File: config.mk
export PLATFORM = ihp-sg13g2
export DESIGN_NAME = uart_rx_fifo
export DESIGN_NICKNAME = d
export VERILOG_FILES = /design/src/rtl/uart_rx_fifo.sv
export SDC_FILE = /design/constraint.sdc
export NUM_CORES = 1
export LEC_CHECK = 0
export BUFFER_PORTS_ARGS = -buffer_cell sg13g2_buf_2
export CAP_MARGIN = 40
export CORE_UTILIZATION = 34
export DETAILED_ROUTE_END_ITERATION = 7
export PLACE_DENSITY_LB_ADDON = 0.2
export REMOVE_ABC_BUFFERS = 1
export SYNTH_ARGS = -nofsm -noshare
export SYNTH_HDL_FRONTEND = slang
export SYNTH_SLANG_ARGS = --single-unit
File: constraint.sdc
create_clock -name clk -period 1.3 [get_ports clk]
set_input_delay 0 -clock clk [delete_from_list [all_inputs] [get_ports clk]]
set_output_delay 0 -clock clk [all_outputs]
set_load 0.1 [all_outputs]
File: src/rtl/uart_rx_fifo.sv
// Receive-side frame FIFO behind a UART receiver: edge-captures {err, data} on rx_done, show-ahead valid/ready read.
// Optional macro UART_RX_FIFO_DROP_ERR_EN discards errored frames and ties rd_err low.
module uart_rx_fifo #(
    parameter int unsigned DEPTH  = 16,
    parameter int unsigned ADDR_W = 4
) (
    input  logic              clk,
    input  logic              arst,
    input  logic              rx_done,
    input  logic              rx_err,
    input  logic [7:0]        rx_data,
    input  logic              rd_ready,
    output logic              rd_valid,
    output logic [7:0]        rd_data,
    output logic              rd_err,
    output logic [ADDR_W:0]   count,
    output logic              full,
    output logic              empty,
    output logic              overflow,
    input  logic              clr_ovf,
    input  logic              flush
);

`ifdef UART_RX_FIFO_DROP_ERR_EN
    localparam int unsigned ENTRY_W = 8;
`else
    localparam int unsigned ENTRY_W = 9;
`endif

    localparam logic [ADDR_W:0] DEPTH_C = (ADDR_W + 1)'(DEPTH);

    logic [ENTRY_W-1:0] mem [DEPTH];
    logic [ENTRY_W-1:0] wr_entry;
    logic [ENTRY_W-1:0] head;
    logic [ADDR_W-1:0]  wr_ptr;
    logic [ADDR_W-1:0]  rd_ptr;
    logic               done_q;
    logic               wr_req;
    logic               wr_req_ok;
    logic               pop;
    logic               wr_en;
    logic               ovf_set;

    assign wr_req = rx_done & ~done_q;

`ifdef UART_RX_FIFO_DROP_ERR_EN
    assign wr_req_ok = wr_req & ~rx_err;
    assign wr_entry  = rx_data;
    assign rd_data   = head;
    assign rd_err    = 1'b0;
`else
    assign wr_req_ok = wr_req;
    assign wr_entry  = {rx_err, rx_data};
    assign rd_data   = head[7:0];
    assign rd_err    = head[8];
`endif

    assign full     = (count == DEPTH_C);
    assign empty    = (count == '0);
    assign rd_valid = ~empty;
    assign head     = mem[rd_ptr];

    // A pop in the same cycle frees the slot, so a write into a full FIFO is still accepted.
    assign pop     = rd_valid & rd_ready;
    assign wr_en   = wr_req_ok & (~full | pop) & ~flush;
    assign ovf_set = wr_req_ok & full & ~pop & ~flush;

    always_ff @(posedge clk) begin
        if (wr_en) begin
            mem[wr_ptr] <= wr_entry;
        end
    end

    always_ff @(posedge clk or posedge arst) begin
        if (arst) begin
            wr_ptr   <= '0;
            rd_ptr   <= '0;
            count    <= '0;
            done_q   <= 1'b0;
            overflow <= 1'b0;
        end else begin
            done_q <= rx_done;
            if (flush) begin
                wr_ptr <= '0;
                rd_ptr <= '0;
                count  <= '0;
            end else begin
                if (wr_en) begin
                    wr_ptr <= wr_ptr + ADDR_W'(1);
                end
                if (pop) begin
                    rd_ptr <= rd_ptr + ADDR_W'(1);
                end
                case ({wr_en, pop})
                    2'b10:   count <= count + (ADDR_W + 1)'(1);
                    2'b01:   count <= count - (ADDR_W + 1)'(1);
                    default: count <= count;
                endcase
            end
            if (ovf_set) begin
                overflow <= 1'b1;
            end else if (clr_ovf) begin
                overflow <= 1'b0;
            end
        end
    end

endmodule
==> metrics.csv, run 1 <==
metric,value,unit
status,"finished, violations left",
failing checks,"fanout limit, setup timing",
share of the synthesized area in the top cell type,57.2,%
GP Congestion,0.505,
cells on worst reg2reg path,7,
share of cells above drive strength 1,19.7,%
pin slew with the least headroom to its limit,0.254,ns
# Taps,0,
max-fanout violation count,1,
CP Data Required Time,1.30,ns
TritonCTS clock tree,built,
"Critical Path, Cell by Cell",buf_16 > buf_4 > mux4_1 > mux4_1 > buf_16,
setup violators final,9,
Sink Count,159,
Multi-input gate area,5300,um2
gr usage total,6.16,%
DRC errors left,0,
Setup WS post-layout,-0.113,ns
Leakage,1480,nW
WHS,0.0275,ns
sequential share of the synthesized area,57.2,%
Worst VDD drop,7440,uV
Port Buffer Count,32,
Core Footprint,39200,um2
Worst-path clk slew,0.03,ns
Setup crit start kind,register,
synth-to-layout area growth,31.3,%
"Net count, final",802,
ranking of synthesized cells by area,"dfrbpq_1 57%, mux2_1 20%, mux4_1 13%, buf_1 1.5%, buf_2 1.4%",
number of clock buffers inserted by TritonCTS,49,
crit path max fanout,5,
Worst path depth,5,
Die X,235,um
root cell of the clock tree,buf_8,
largest area contributor in the netlist,dfrbpq_1,
Yosys warning count,1,
first-pass GRT wire length,37.8,mm
hold crit path type,primary input to async pin,
Std-Cell Rows,52,
CP arrival,1.41,ns
H-tree depth,5,
Initial DRC Count,111,
Max Cap Viol,0,
Pins Over Slew Limit,0,
Slew Limit Headroom,89.9,%
Initial Utilization,34.7,%
Post-Route WL,25.1,mm
Mean Syn Cell Area,27.0,um2
via count of the routed design,4509,
register bit total from synthesis,159,
Power Density,904,nW/um2
"Hold Violations, Final",0,
Die Y-Extent,235,um
later-pin clock latency in the skew report,0.37,ns
DRT Pass-1 Iters,4,
CP bufs+invs,3,
Register Area,7800,um2
vias in the first global route,5132,
"delay-heaviest family, CP",multiplexers,
min Tclk post-route,1.41,ns
clk buf depth,3,
Top Ports,33,
Vias/cell,5.74,
routed length per instance,31.9,um
period utilization,109,%
Die Area,55300,um2
RSZ-0062 raised after global routing,yes,
Synth cell types,30,
ANT nets after route,0,
Syn Std Cell Area,13600,um2
fmax,708,MHz
pre-CTS setup slack,-0.0702,ns
slowest cell delay on critical path,0.26,ns
placed standard-cell area,15600,um2
largest net degree at the start of global routing,17,
worst-case clock skew,0.00768,ns
crit end category,primary output,
total power,0.0162,W
initial antenna violation count,0,
slowest CP cell,mux4_1,
antenna cells,0,
Finished Core Util,45.6,%
Final Cell Area,17900,um2
kind of critical path,register to primary output,
number of fill cells in the layout,2160,
FF-to-FF setup slack,0.04,ns
"Remaining Overflow, GRT",0,
dpl hpwl,17.8,mm
cell count after synthesis,504,
==> cells in the final DEF (no fill, tap or decap), drive strengths merged <==
| master | n |
|---|---|
| buf | 181 |
| dfrbpq | 159 |
| mux2 | 148 |
| tiehi | 144 |
| mux4 | 45 |
| nor2 | 23 |
| dlygate4sd3 | 13 |
| nand2b | 12 |
| inv | 8 |
| nand4 | 7 |
| nand3 | 6 |
| xor2 | 6 |
| nand2 | 6 |
| o21ai | 5 |
| and2 | 5 |
| nor2b | 4 |
| a21oi | 4 |
| xnor2 | 3 |
| nor3 | 2 |
| nor4 | 2 |
| a221oi | 1 |
| or3 | 1 |
| and4 | 1 |
==> synth_stat cells <==
cell type,number
nand3_1,6
and4_1,1
buf_16,1
a221oi_1,1
a21oi_1,2
nor3_1,1
o21ai_1,5
nor2_2,1
mux4_1,45
dfrbpq_1,159
a21oi_2,2
nor3_2,1
nand4_1,7
nor2b_1,4
nand2b_1,10
and2_1,5
nor2_1,22
nand2b_2,2
or3_1,1
nand2_1,6
mux2_1,148
buf_2,21
xor2_1,6
tiehi,1
buf_4,5
nor4_2,1
buf_1,29
nor4_1,1
inv_1,7
xnor2_1,3
==> flip-flops by register name, indices dropped and copies added, names as in the netlist <==
name	flops
count	5
wr_ptr	4
overflow	1
mem	144
rd_ptr	4
done_q	1
==> area by class of cell <==
cell class / instances / share of cell area, %
Sequential cell: 159 / 43.6
Multi-Input combinational cell: 281 / 29.6
Clock inverter: 1 / 0.0304
Inverter: 7 / 0.213
Tie cell: 144 / 5.84
Clock buffer: 49 / 8.41
Timing Repair Buffer: 145 / 12.3
==> kinds of logic (layout without fill, tap and decap cells) <==
| logic type | Yosys count | count (layout) | share of synthesized area (%) |
|---|---|---|---|
| AOI/OAI and AO/OA | 10 | 10 | 0.786 |
| xor gates and xnor gates | 9 | 9 | 0.959 |
| DFF | 159 | 159 | 57.2 |
| and+or+nand+nor | 69 | 69 | 4.64 |
| other | 1 | 144 | 0.0533 |
| muxes | 193 | 193 | 32.3 |
| buffers and inverters | 63 | 202 | 4.09 |
==> power breakdown <==
part	internal, W	switching [W]	total (W)
Sequential	0.00699	0.000105	0.00709
Clock	0.00365	0.00162	0.00527
Combinational	0.00223	0.00158	0.00380
Total	0.0129	0.00331	0.0162
==> path summary, 6_finish.rpt <==
kind | start | end
hold / removal | arst | count[1]
max in group asynchronous | arst | wr_ptr[3]
hold reg to reg | overflow | overflow
setup / recovery | rd_ptr[0] | rd_data[1]
min in group clk | rx_done | done_q
setup reg to reg | count[0] | count[1]
==> through the flow <==
step	TNS (ns)	cells
finish	-0.716	786
global route	-1.54	786
CTS	-1.01	780
detailed placement	-1.35	710
global placement	-0.303	710
floorplan	-68.15	591
==> worst reg2reg max path, delay by kind of cell (launching register included) <==
kind / cells / stage delay [ns]
AOI/OAI and AO/OA: 2 / 0.22
and+or+nand+nor: 2 / 0.31
muxes: 1 / 0.18
buffers and inverters: 2 / 0.24
DFF: 1 / 0.19
==> per-layer routing <==
| layer | GRT usage (%) | vias up | wire length, um |
|---|---|---|---|
| Metal1 | - | 2426 | - |
| Metal2 | 14.4 | 2048 | 13000 |
| Metal3 | 10.6 | 35 | 11900 |
| Metal4 | 0 | 0 | 188 |
| Metal5 | 0 | - | 0 |
==> what timing repair did <==
| action | CTS | global route |
|---|---|---|
| pin swaps | 4 | 2 |
| setup buffers | 8 | 6 |
| hold buffers | 13 | 0 |
| endpoints found under the setup margin | 85 | 73 |
| resized for setup | 39 | 29 |
| endpoints found under the hold margin | 89 | 0 |
Note: power is estimated with default switching activity, not from simulation.
==> inputs of run 2 (changes only) <==
- clock period: 1.3 -> 1.4 ns (I/O delays scaled with it)
==> run 2 against run 1 <==
Against the previous run:
- the flow still finishes with violations (fanout limit, setup timing)
- cell count decreased by 0.25%
- sequential power decreased by 7.1%
- critical path depth unchanged
- clock power decreased by 7.0%
- register-to-register slack improved by 0.02 ns
- count of clock-buffer cells in the layout unchanged
- sequential share of layout area increased by 0.35 points
- via count increased by 0.64%
- critical endpoint is now rd_data[6]
==> metrics.csv, run 2 (synthesized netlist as in run 1, its figures left out) <==
metric,value,unit,change
Setup crit start kind,register,,unchanged
antenna cells,0,,unchanged
first-pass GRT wire length,38.2,mm,was 37.8 mm
Vias/cell,5.79,,was 5.74
"leading cell type in the layout, fill and taps excluded",dfrbpq_1,,unchanged
placed standard-cell area,15500,um2,was 15600 um2
"Net count, final",800,,was 802
Finished Core Util,45.2,%,was 45.6%
initial antenna violation count,0,,unchanged
worst-case clock skew,0.00547,ns,was 0.00768 ns
pre-CTS setup slack,-0.00799,ns,was -0.0702 ns
Die X,235,um,unchanged
Port Buffer Count,32,,unchanged
Power Density,844,nW/um2,was 904 nW/um2
setup violators final,4,,was 9
min Tclk post-route,1.41,ns,
Post-Route WL,25.1,mm,about the same
Max Cap Viol,0,,unchanged
share of cells above drive strength 1,18.6,%,was 19.7%
max reg flops,144,,unchanged
sw power,0.00309,W,was 0.00331 W
GP Congestion,0.512,,was 0.505
TritonCTS clock tree,built,,unchanged
hold crit path type,primary input to register,,was primary input to async pin
"Remaining Overflow, GRT",0,,unchanged
largest net degree at the start of global routing,17,,unchanged
Sink Count,159,,unchanged
clk buf depth,3,,unchanged
vias in the first global route,5131,,was 5132
Pins Over Slew Limit,0,,unchanged
# Taps,0,,unchanged
Core Footprint,39200,um2,unchanged
Initial Utilization,34.7,%,unchanged
failing checks,"fanout limit, setup timing",,unchanged
crit end category,primary output,,unchanged
setup TNS,-0.0306,ns,was -0.716 ns
Slew Limit Headroom,89.1,%,was 89.9%
Initial DRC Count,178,,was 111
kind of critical path,register to primary output,,unchanged
ANT nets after route,0,,unchanged
CP Data Required Time,1.40,ns,was 1.30 ns
Metal3 WL,11.7,mm,was 11.9 mm
Final Cell Area,17700,um2,was 17900 um2
root cell of the clock tree,buf_8,,unchanged
dpl hpwl,17.8,mm,about the same
Reg power frac,44.0,%,was 43.9%
biggest registers after layout,"mem (144), count (5)",,unchanged
Sw Ratio,20.6,%,was 20.4%
period utilization,101,%,
number of clock buffers inserted by TritonCTS,49,,unchanged
pin slew with the least headroom to its limit,0.274,ns,was 0.254 ns
Die Y-Extent,235,um,unchanged
RSZ-0062 raised after global routing,yes,,unchanged
fmax,709,MHz,
Register Area,7790,um2,was 7800 um2
Leakage,1480,nW,about the same
routed length per instance,32.0,um,was 31.9 um
most flop-heavy register,mem,,unchanged
DRT Pass-1 Iters,4,,unchanged
Setup WS post-layout,-0.0111,ns,was -0.113 ns
later-pin clock latency in the skew report,0.37,ns,about the same
FF-to-FF setup slack,0.06,ns,was 0.04 ns
Die Area,55300,um2,unchanged
Std-Cell Rows,52,,unchanged
max-fanout violation count,1,,unchanged
crit path max fanout,7,,was 5
Comb pwr share,23.3,%,was 23.5%
Worst-path clk slew,0.03,ns,about the same
number of fill cells in the layout,2204,,was 2160
via count of the routed design,4538,,was 4509
synth-to-layout area growth,30.2,%,was 31.3%
Clk network pwr share,32.7,%,was 32.6%
gr usage total,6.18,%,was 6.16%
routed wl Metal4,128,um,was 188 um
H-tree depth,5,,unchanged
DRC errors left,0,,unchanged
most frequent cells in the layout,"157 x dfrbpq_1, 148 x mux2_1, 144 x tiehi",,"was 155 x dfrbpq_1, 148 x mux2_1, 144 x tiehi"
Multi-input gate area,5290,um2,was 5300 um2
Pint,0.0119,W,was 0.0129 W
status,"finished, violations left",,unchanged
Metal2 WL,13.2,mm,was 13.0 mm
"Hold Violations, Final",0,,unchanged
Top Ports,33,,unchanged
CP arrival,1.41,ns,about the same
Worst VDD drop,12000,uV,was 7440 uV
==> run 2: cell types whose count changed in the layout (fill, tap and decap cells not counted), moves of 2 or more <==
cell,before,now
buf_2,37,44
buf_4,15,12
buf_8,55,50
dfrbpq_1,155,157
dfrbpq_2,4,2
nor2_1,16,21
nor2_2,7,2
==> run 2: timing repair <==
action / CTS / global route
hold endpoints to repair: 72 / 0
pin swaps: 0 / 3
gates resized for setup: 19 / 35
cloned: 0 / 0
setup endpoints to repair: 19 / 109
setup buffers: 8 / 6
hold buffers: 14 / 0
==> run 2: critical path, cell delays in order (launching register included) <==
cell,delay (ns)
dfrbpq_2,0.21
buf_8,0.10
buf_8,0.11
mux4_1,0.25
mux4_1,0.25
buf_16,0.12
==> run 2: power by group through the flow <==
stage	clock [W]	combinational, W	sequential, W
floorplan	0	0.00199	0.00686
global placement	0	0.00318	0.00662
detailed placement	0	0.00319	0.00663
CTS	0.00498	0.00338	0.00659
global route	0.00520	0.00365	0.00660
finish	0.00490	0.00349	0.00659
==> run 2: per-layer routing <==
metal	GRT usage [%]	vias up	share of wire, %
Metal5	0	-	0
Metal4	0	0	0.51
Metal3	10.4	29	47
Metal2	14.7	2084	53
Metal1	-	2425	-
==> run 2: final cells by class <==
type	count	area share, %
Clock buffer	49	8.48
Clock inverter	1	0.0307
Inverter	7	0.215
Multi-Input combinational cell	281	29.8
Sequential cell	159	43.9
Tie cell	144	5.89
Timing Repair Buffer	143	11.6
==> run 2: metrics by stage <==
stage / hold slack, ns / instances / power, W
final: 0.0174 / 784 / 0.0150
after detailed placement: 0.116 / 707 / 0.00982
after floorplan: 0.0322 / 591 / 0.00885
after global placement: 0.112 / 707 / 0.00981
after CTS: 0.00154 / 779 / 0.0149
after global routing: 0.0173 / 784 / 0.0154
==> run 2: worst paths after layout <==
check,from,cells past startpoint,end
min in group asynchronous,arst,2,count[3]
worst max register to register,count[1],6,count[4]
worst min-delay path,rx_data[2],3,mem[14][2]
max in group asynchronous,arst,3,rd_ptr[1]
worst max-delay path,rd_ptr[0],5,rd_data[6]
worst min register to register,mem[9][2],1,mem[9][2]
==> inputs of run 3 (changes only) <==
- CELL_PAD_IN_SITES_DETAIL_PLACEMENT: default -> 1
- CELL_PAD_IN_SITES_GLOBAL_PLACEMENT: default -> 1
==> run 3 against run 2 <==
Against the previous run:
- the run still ends with fanout limit, setup timing unresolved
- utilization decreased by 0.34 points
- count of clock-buffer cells in the layout unchanged
- register-to-register slack improved by 0.02 ns
- setup slack got worse by 0.018 ns
- combinational power decreased by 1%
- first-iteration DRC count increased by 14%
- critical path type unchanged
- largest power group unchanged
- highest routed layer unchanged
==> metrics.csv, run 3 (synthesized netlist as in run 1, its figures left out) <==
metric,value,unit,change
H-tree depth,5,,unchanged
GP Congestion,0.492,,was 0.512
hold crit path type,primary input to register,,unchanged
later-pin clock latency in the skew report,0.37,ns,about the same
"Hold Violations, Final",0,,unchanged
antenna cells,0,,unchanged
WHS,0.125,ns,was 0.0174 ns
"Critical Path, Cell by Cell",buf_8 > buf_16 > mux4_1 > mux4_1 > buf_16,,was buf_8 > buf_8 > mux4_1 > mux4_1 > buf_16
slowest cell delay on critical path,0.26,ns,was 0.25 ns
Post-Route WL,26.4,mm,was 25.1 mm
worst-case clock skew,0.00557,ns,was 0.00547 ns
Core Footprint,39200,um2,unchanged
Initial DRC Count,203,,was 178
dpl hpwl,19.2,mm,was 17.8 mm
number of clock buffers inserted by TritonCTS,49,,unchanged
pin slew with the least headroom to its limit,0.257,ns,was 0.274 ns
Vias/cell,5.82,,was 5.79
Setup crit start kind,register,,unchanged
Leakage,1430,nW,was 1480 nW
RSZ-0062 raised after global routing,yes,,unchanged
DRT Pass-1 Iters,4,,unchanged
Pins Over Slew Limit,0,,unchanged
cells on worst reg2reg path,7,,was 6
"delay-heaviest family, CP",multiplexers,,unchanged
Std-Cell Rows,52,,unchanged
Sink Count,159,,unchanged
hold path depth,2,,was 3
Initial Utilization,34.7,%,unchanged
kind of critical path,register to primary output,,unchanged
gr usage total,6.49,%,was 6.18%
"leading cell type in the layout, fill and taps excluded",dfrbpq_1,,unchanged
DRC errors left,0,,unchanged
Die X,235,um,unchanged
most flop-heavy register,mem,,unchanged
most frequent cells in the layout,"158 x dfrbpq_1, 148 x mux2_1, 144 x tiehi",,"was 157 x dfrbpq_1, 148 x mux2_1, 144 x tiehi"
vias in the first global route,5209,,was 5131
Hold Path End,done_q,,was mem[14][2]
# Taps,0,,unchanged
"Remaining Overflow, GRT",0,,unchanged
failing checks,"fanout limit, setup timing",,unchanged
status,"finished, violations left",,unchanged
crit end category,primary output,,unchanged
CP arrival,1.43,ns,was 1.41 ns
max reg flops,144,,unchanged
FF-to-FF setup slack,0.08,ns,was 0.06 ns
synth-to-layout area growth,29.2,%,was 30.2%
max-fanout violation count,1,,unchanged
Max Cap Viol,0,,unchanged
share of cells above drive strength 1,17.1,%,was 18.6%
TritonCTS clock tree,built,,unchanged
Die Y-Extent,235,um,unchanged
final cell count without fillers,782,,was 784
ANT nets after route,0,,unchanged
Top Ports,33,,unchanged
crit path max fanout,8,,was 7
first-pass GRT wire length,39.6,mm,was 38.2 mm
Worst-path clk slew,0.03,ns,about the same
Worst VDD drop,16900,uV,was 12000 uV
largest net degree at the start of global routing,17,,unchanged
via count of the routed design,4555,,was 4538
fmax,700,MHz,was 709 MHz
root cell of the clock tree,buf_8,,unchanged
biggest registers after layout,"mem (144), count (5)",,unchanged
clk buf depth,3,,unchanged
"Net count, final",798,,was 800
CP Data Required Time,1.40,ns,about the same
startpoint of the worst hold path,rx_done,,was rx_data[2]
setup violators final,7,,was 4
routed length per instance,33.7,um,was 32.0 um
Setup WS post-layout,-0.0287,ns,was -0.0111 ns
Placed Cells,708,,was 707
min Tclk post-route,1.43,ns,was 1.41 ns
CP bufs+invs,3,,unchanged
Port Buffer Count,32,,unchanged
Power Density,849,nW/um2,was 844 nW/um2
Reg-to-Reg Start,done_q,,was count[1]
RR Endpoint,mem[10][5],,was count[4]
Die Area,55300,um2,unchanged
Slew Limit Headroom,89.8,%,was 89.1%
period utilization,102,%,was 101%
initial antenna violation count,0,,unchanged
slowest CP cell,mux4_1,,unchanged
==> run 3: changes by cell type in the layout (fill, tap and decap cells not counted), sizes merged <==
| cell | previous run | this run |
|---|---|---|
| buf | 178 | 176 |
==> run 3: power breakdown <==
| group | switching, W | total [W] | internal [W] |
|---|---|---|---|
| Sequential | 0.000101 | 0.00659 | 0.00649 |
| Combinational | 0.00146 | 0.00344 | 0.00198 |
| Clock | 0.00153 | 0.00492 | 0.00339 |
==> run 3: per-layer routing <==
layer	GRT usage, %	vias to the layer above	wire (um)
Metal5	0	-	0
Metal4	0	0	187
Metal3	10.6	25	11900
Metal2	15.9	2111	14300
Metal1	-	2419	-
==> run 3: final cells by class <==
class,instances,area [um2]
Sequential cell,159,7790
Tie cell,144,1050
Inverter,7,38.1
Clock inverter,1,5.44
Timing Repair Buffer,141,1950
Clock buffer,49,1500
Fill cell,2394,21600
Multi-Input combinational cell,281,5270
==> run 3: repair_timing <==
item | CTS | global route
endpoints found under the hold margin | 61 | 0
hold buffers | 14 | 0
setup buffers | 5 | 5
setup endpoints to repair | 30 | 90
pin swaps | 1 | 5
gates resized for setup | 29 | 18
==> run 3: per-stage QoR <==
stage | cell area (um2) | utilization, % | setup WS (ns) | TNS, ns | total power, W
6_report | 17600 | 44.9 | -0.0287 | -0.111 | 0.0149
5_1_grt | 17600 | 44.9 | -0.114 | -0.851 | 0.0154
4_1_cts | 17500 | 44.5 | -0.0683 | -0.449 | 0.0150
3_5_place_dp | 15500 | 39.4 | -0.0516 | -0.537 | 0.00974
3_3_place_gp | 15500 | 39.4 | -0.0601 | -0.523 | 0.00972
2_1_floorplan | 14100 | - | -0.664 | -51.85 | 0.00885
==> run 3: worst max path at each step <==
stage / from / end / slack (ns) / depth (start not counted)
2_1_floorplan: rd_ptr[0] / rd_data[0] / -0.66 / 2
3_3_place_gp: done_q / mem[10][8] / -0.06 / 7
3_5_place_dp: done_q / mem[11][7] / -0.05 / 7
4_1_cts: rd_ptr[0] / rd_data[7] / -0.07 / 5
5_1_grt: rd_ptr[0] / rd_data[0] / -0.11 / 5
6_report: rd_ptr[0] / rd_data[7] / -0.03 / 5
==> run 3: worst register-to-register path: stages (launching register included) <==
cell      delay [ns]
dfrbpq_1        0.18
nand2b_2        0.11
nor2_2          0.10
nand4_1         0.18
buf_1           0.12
nor2_1          0.16
buf_4           0.18
mux2_1          0.17
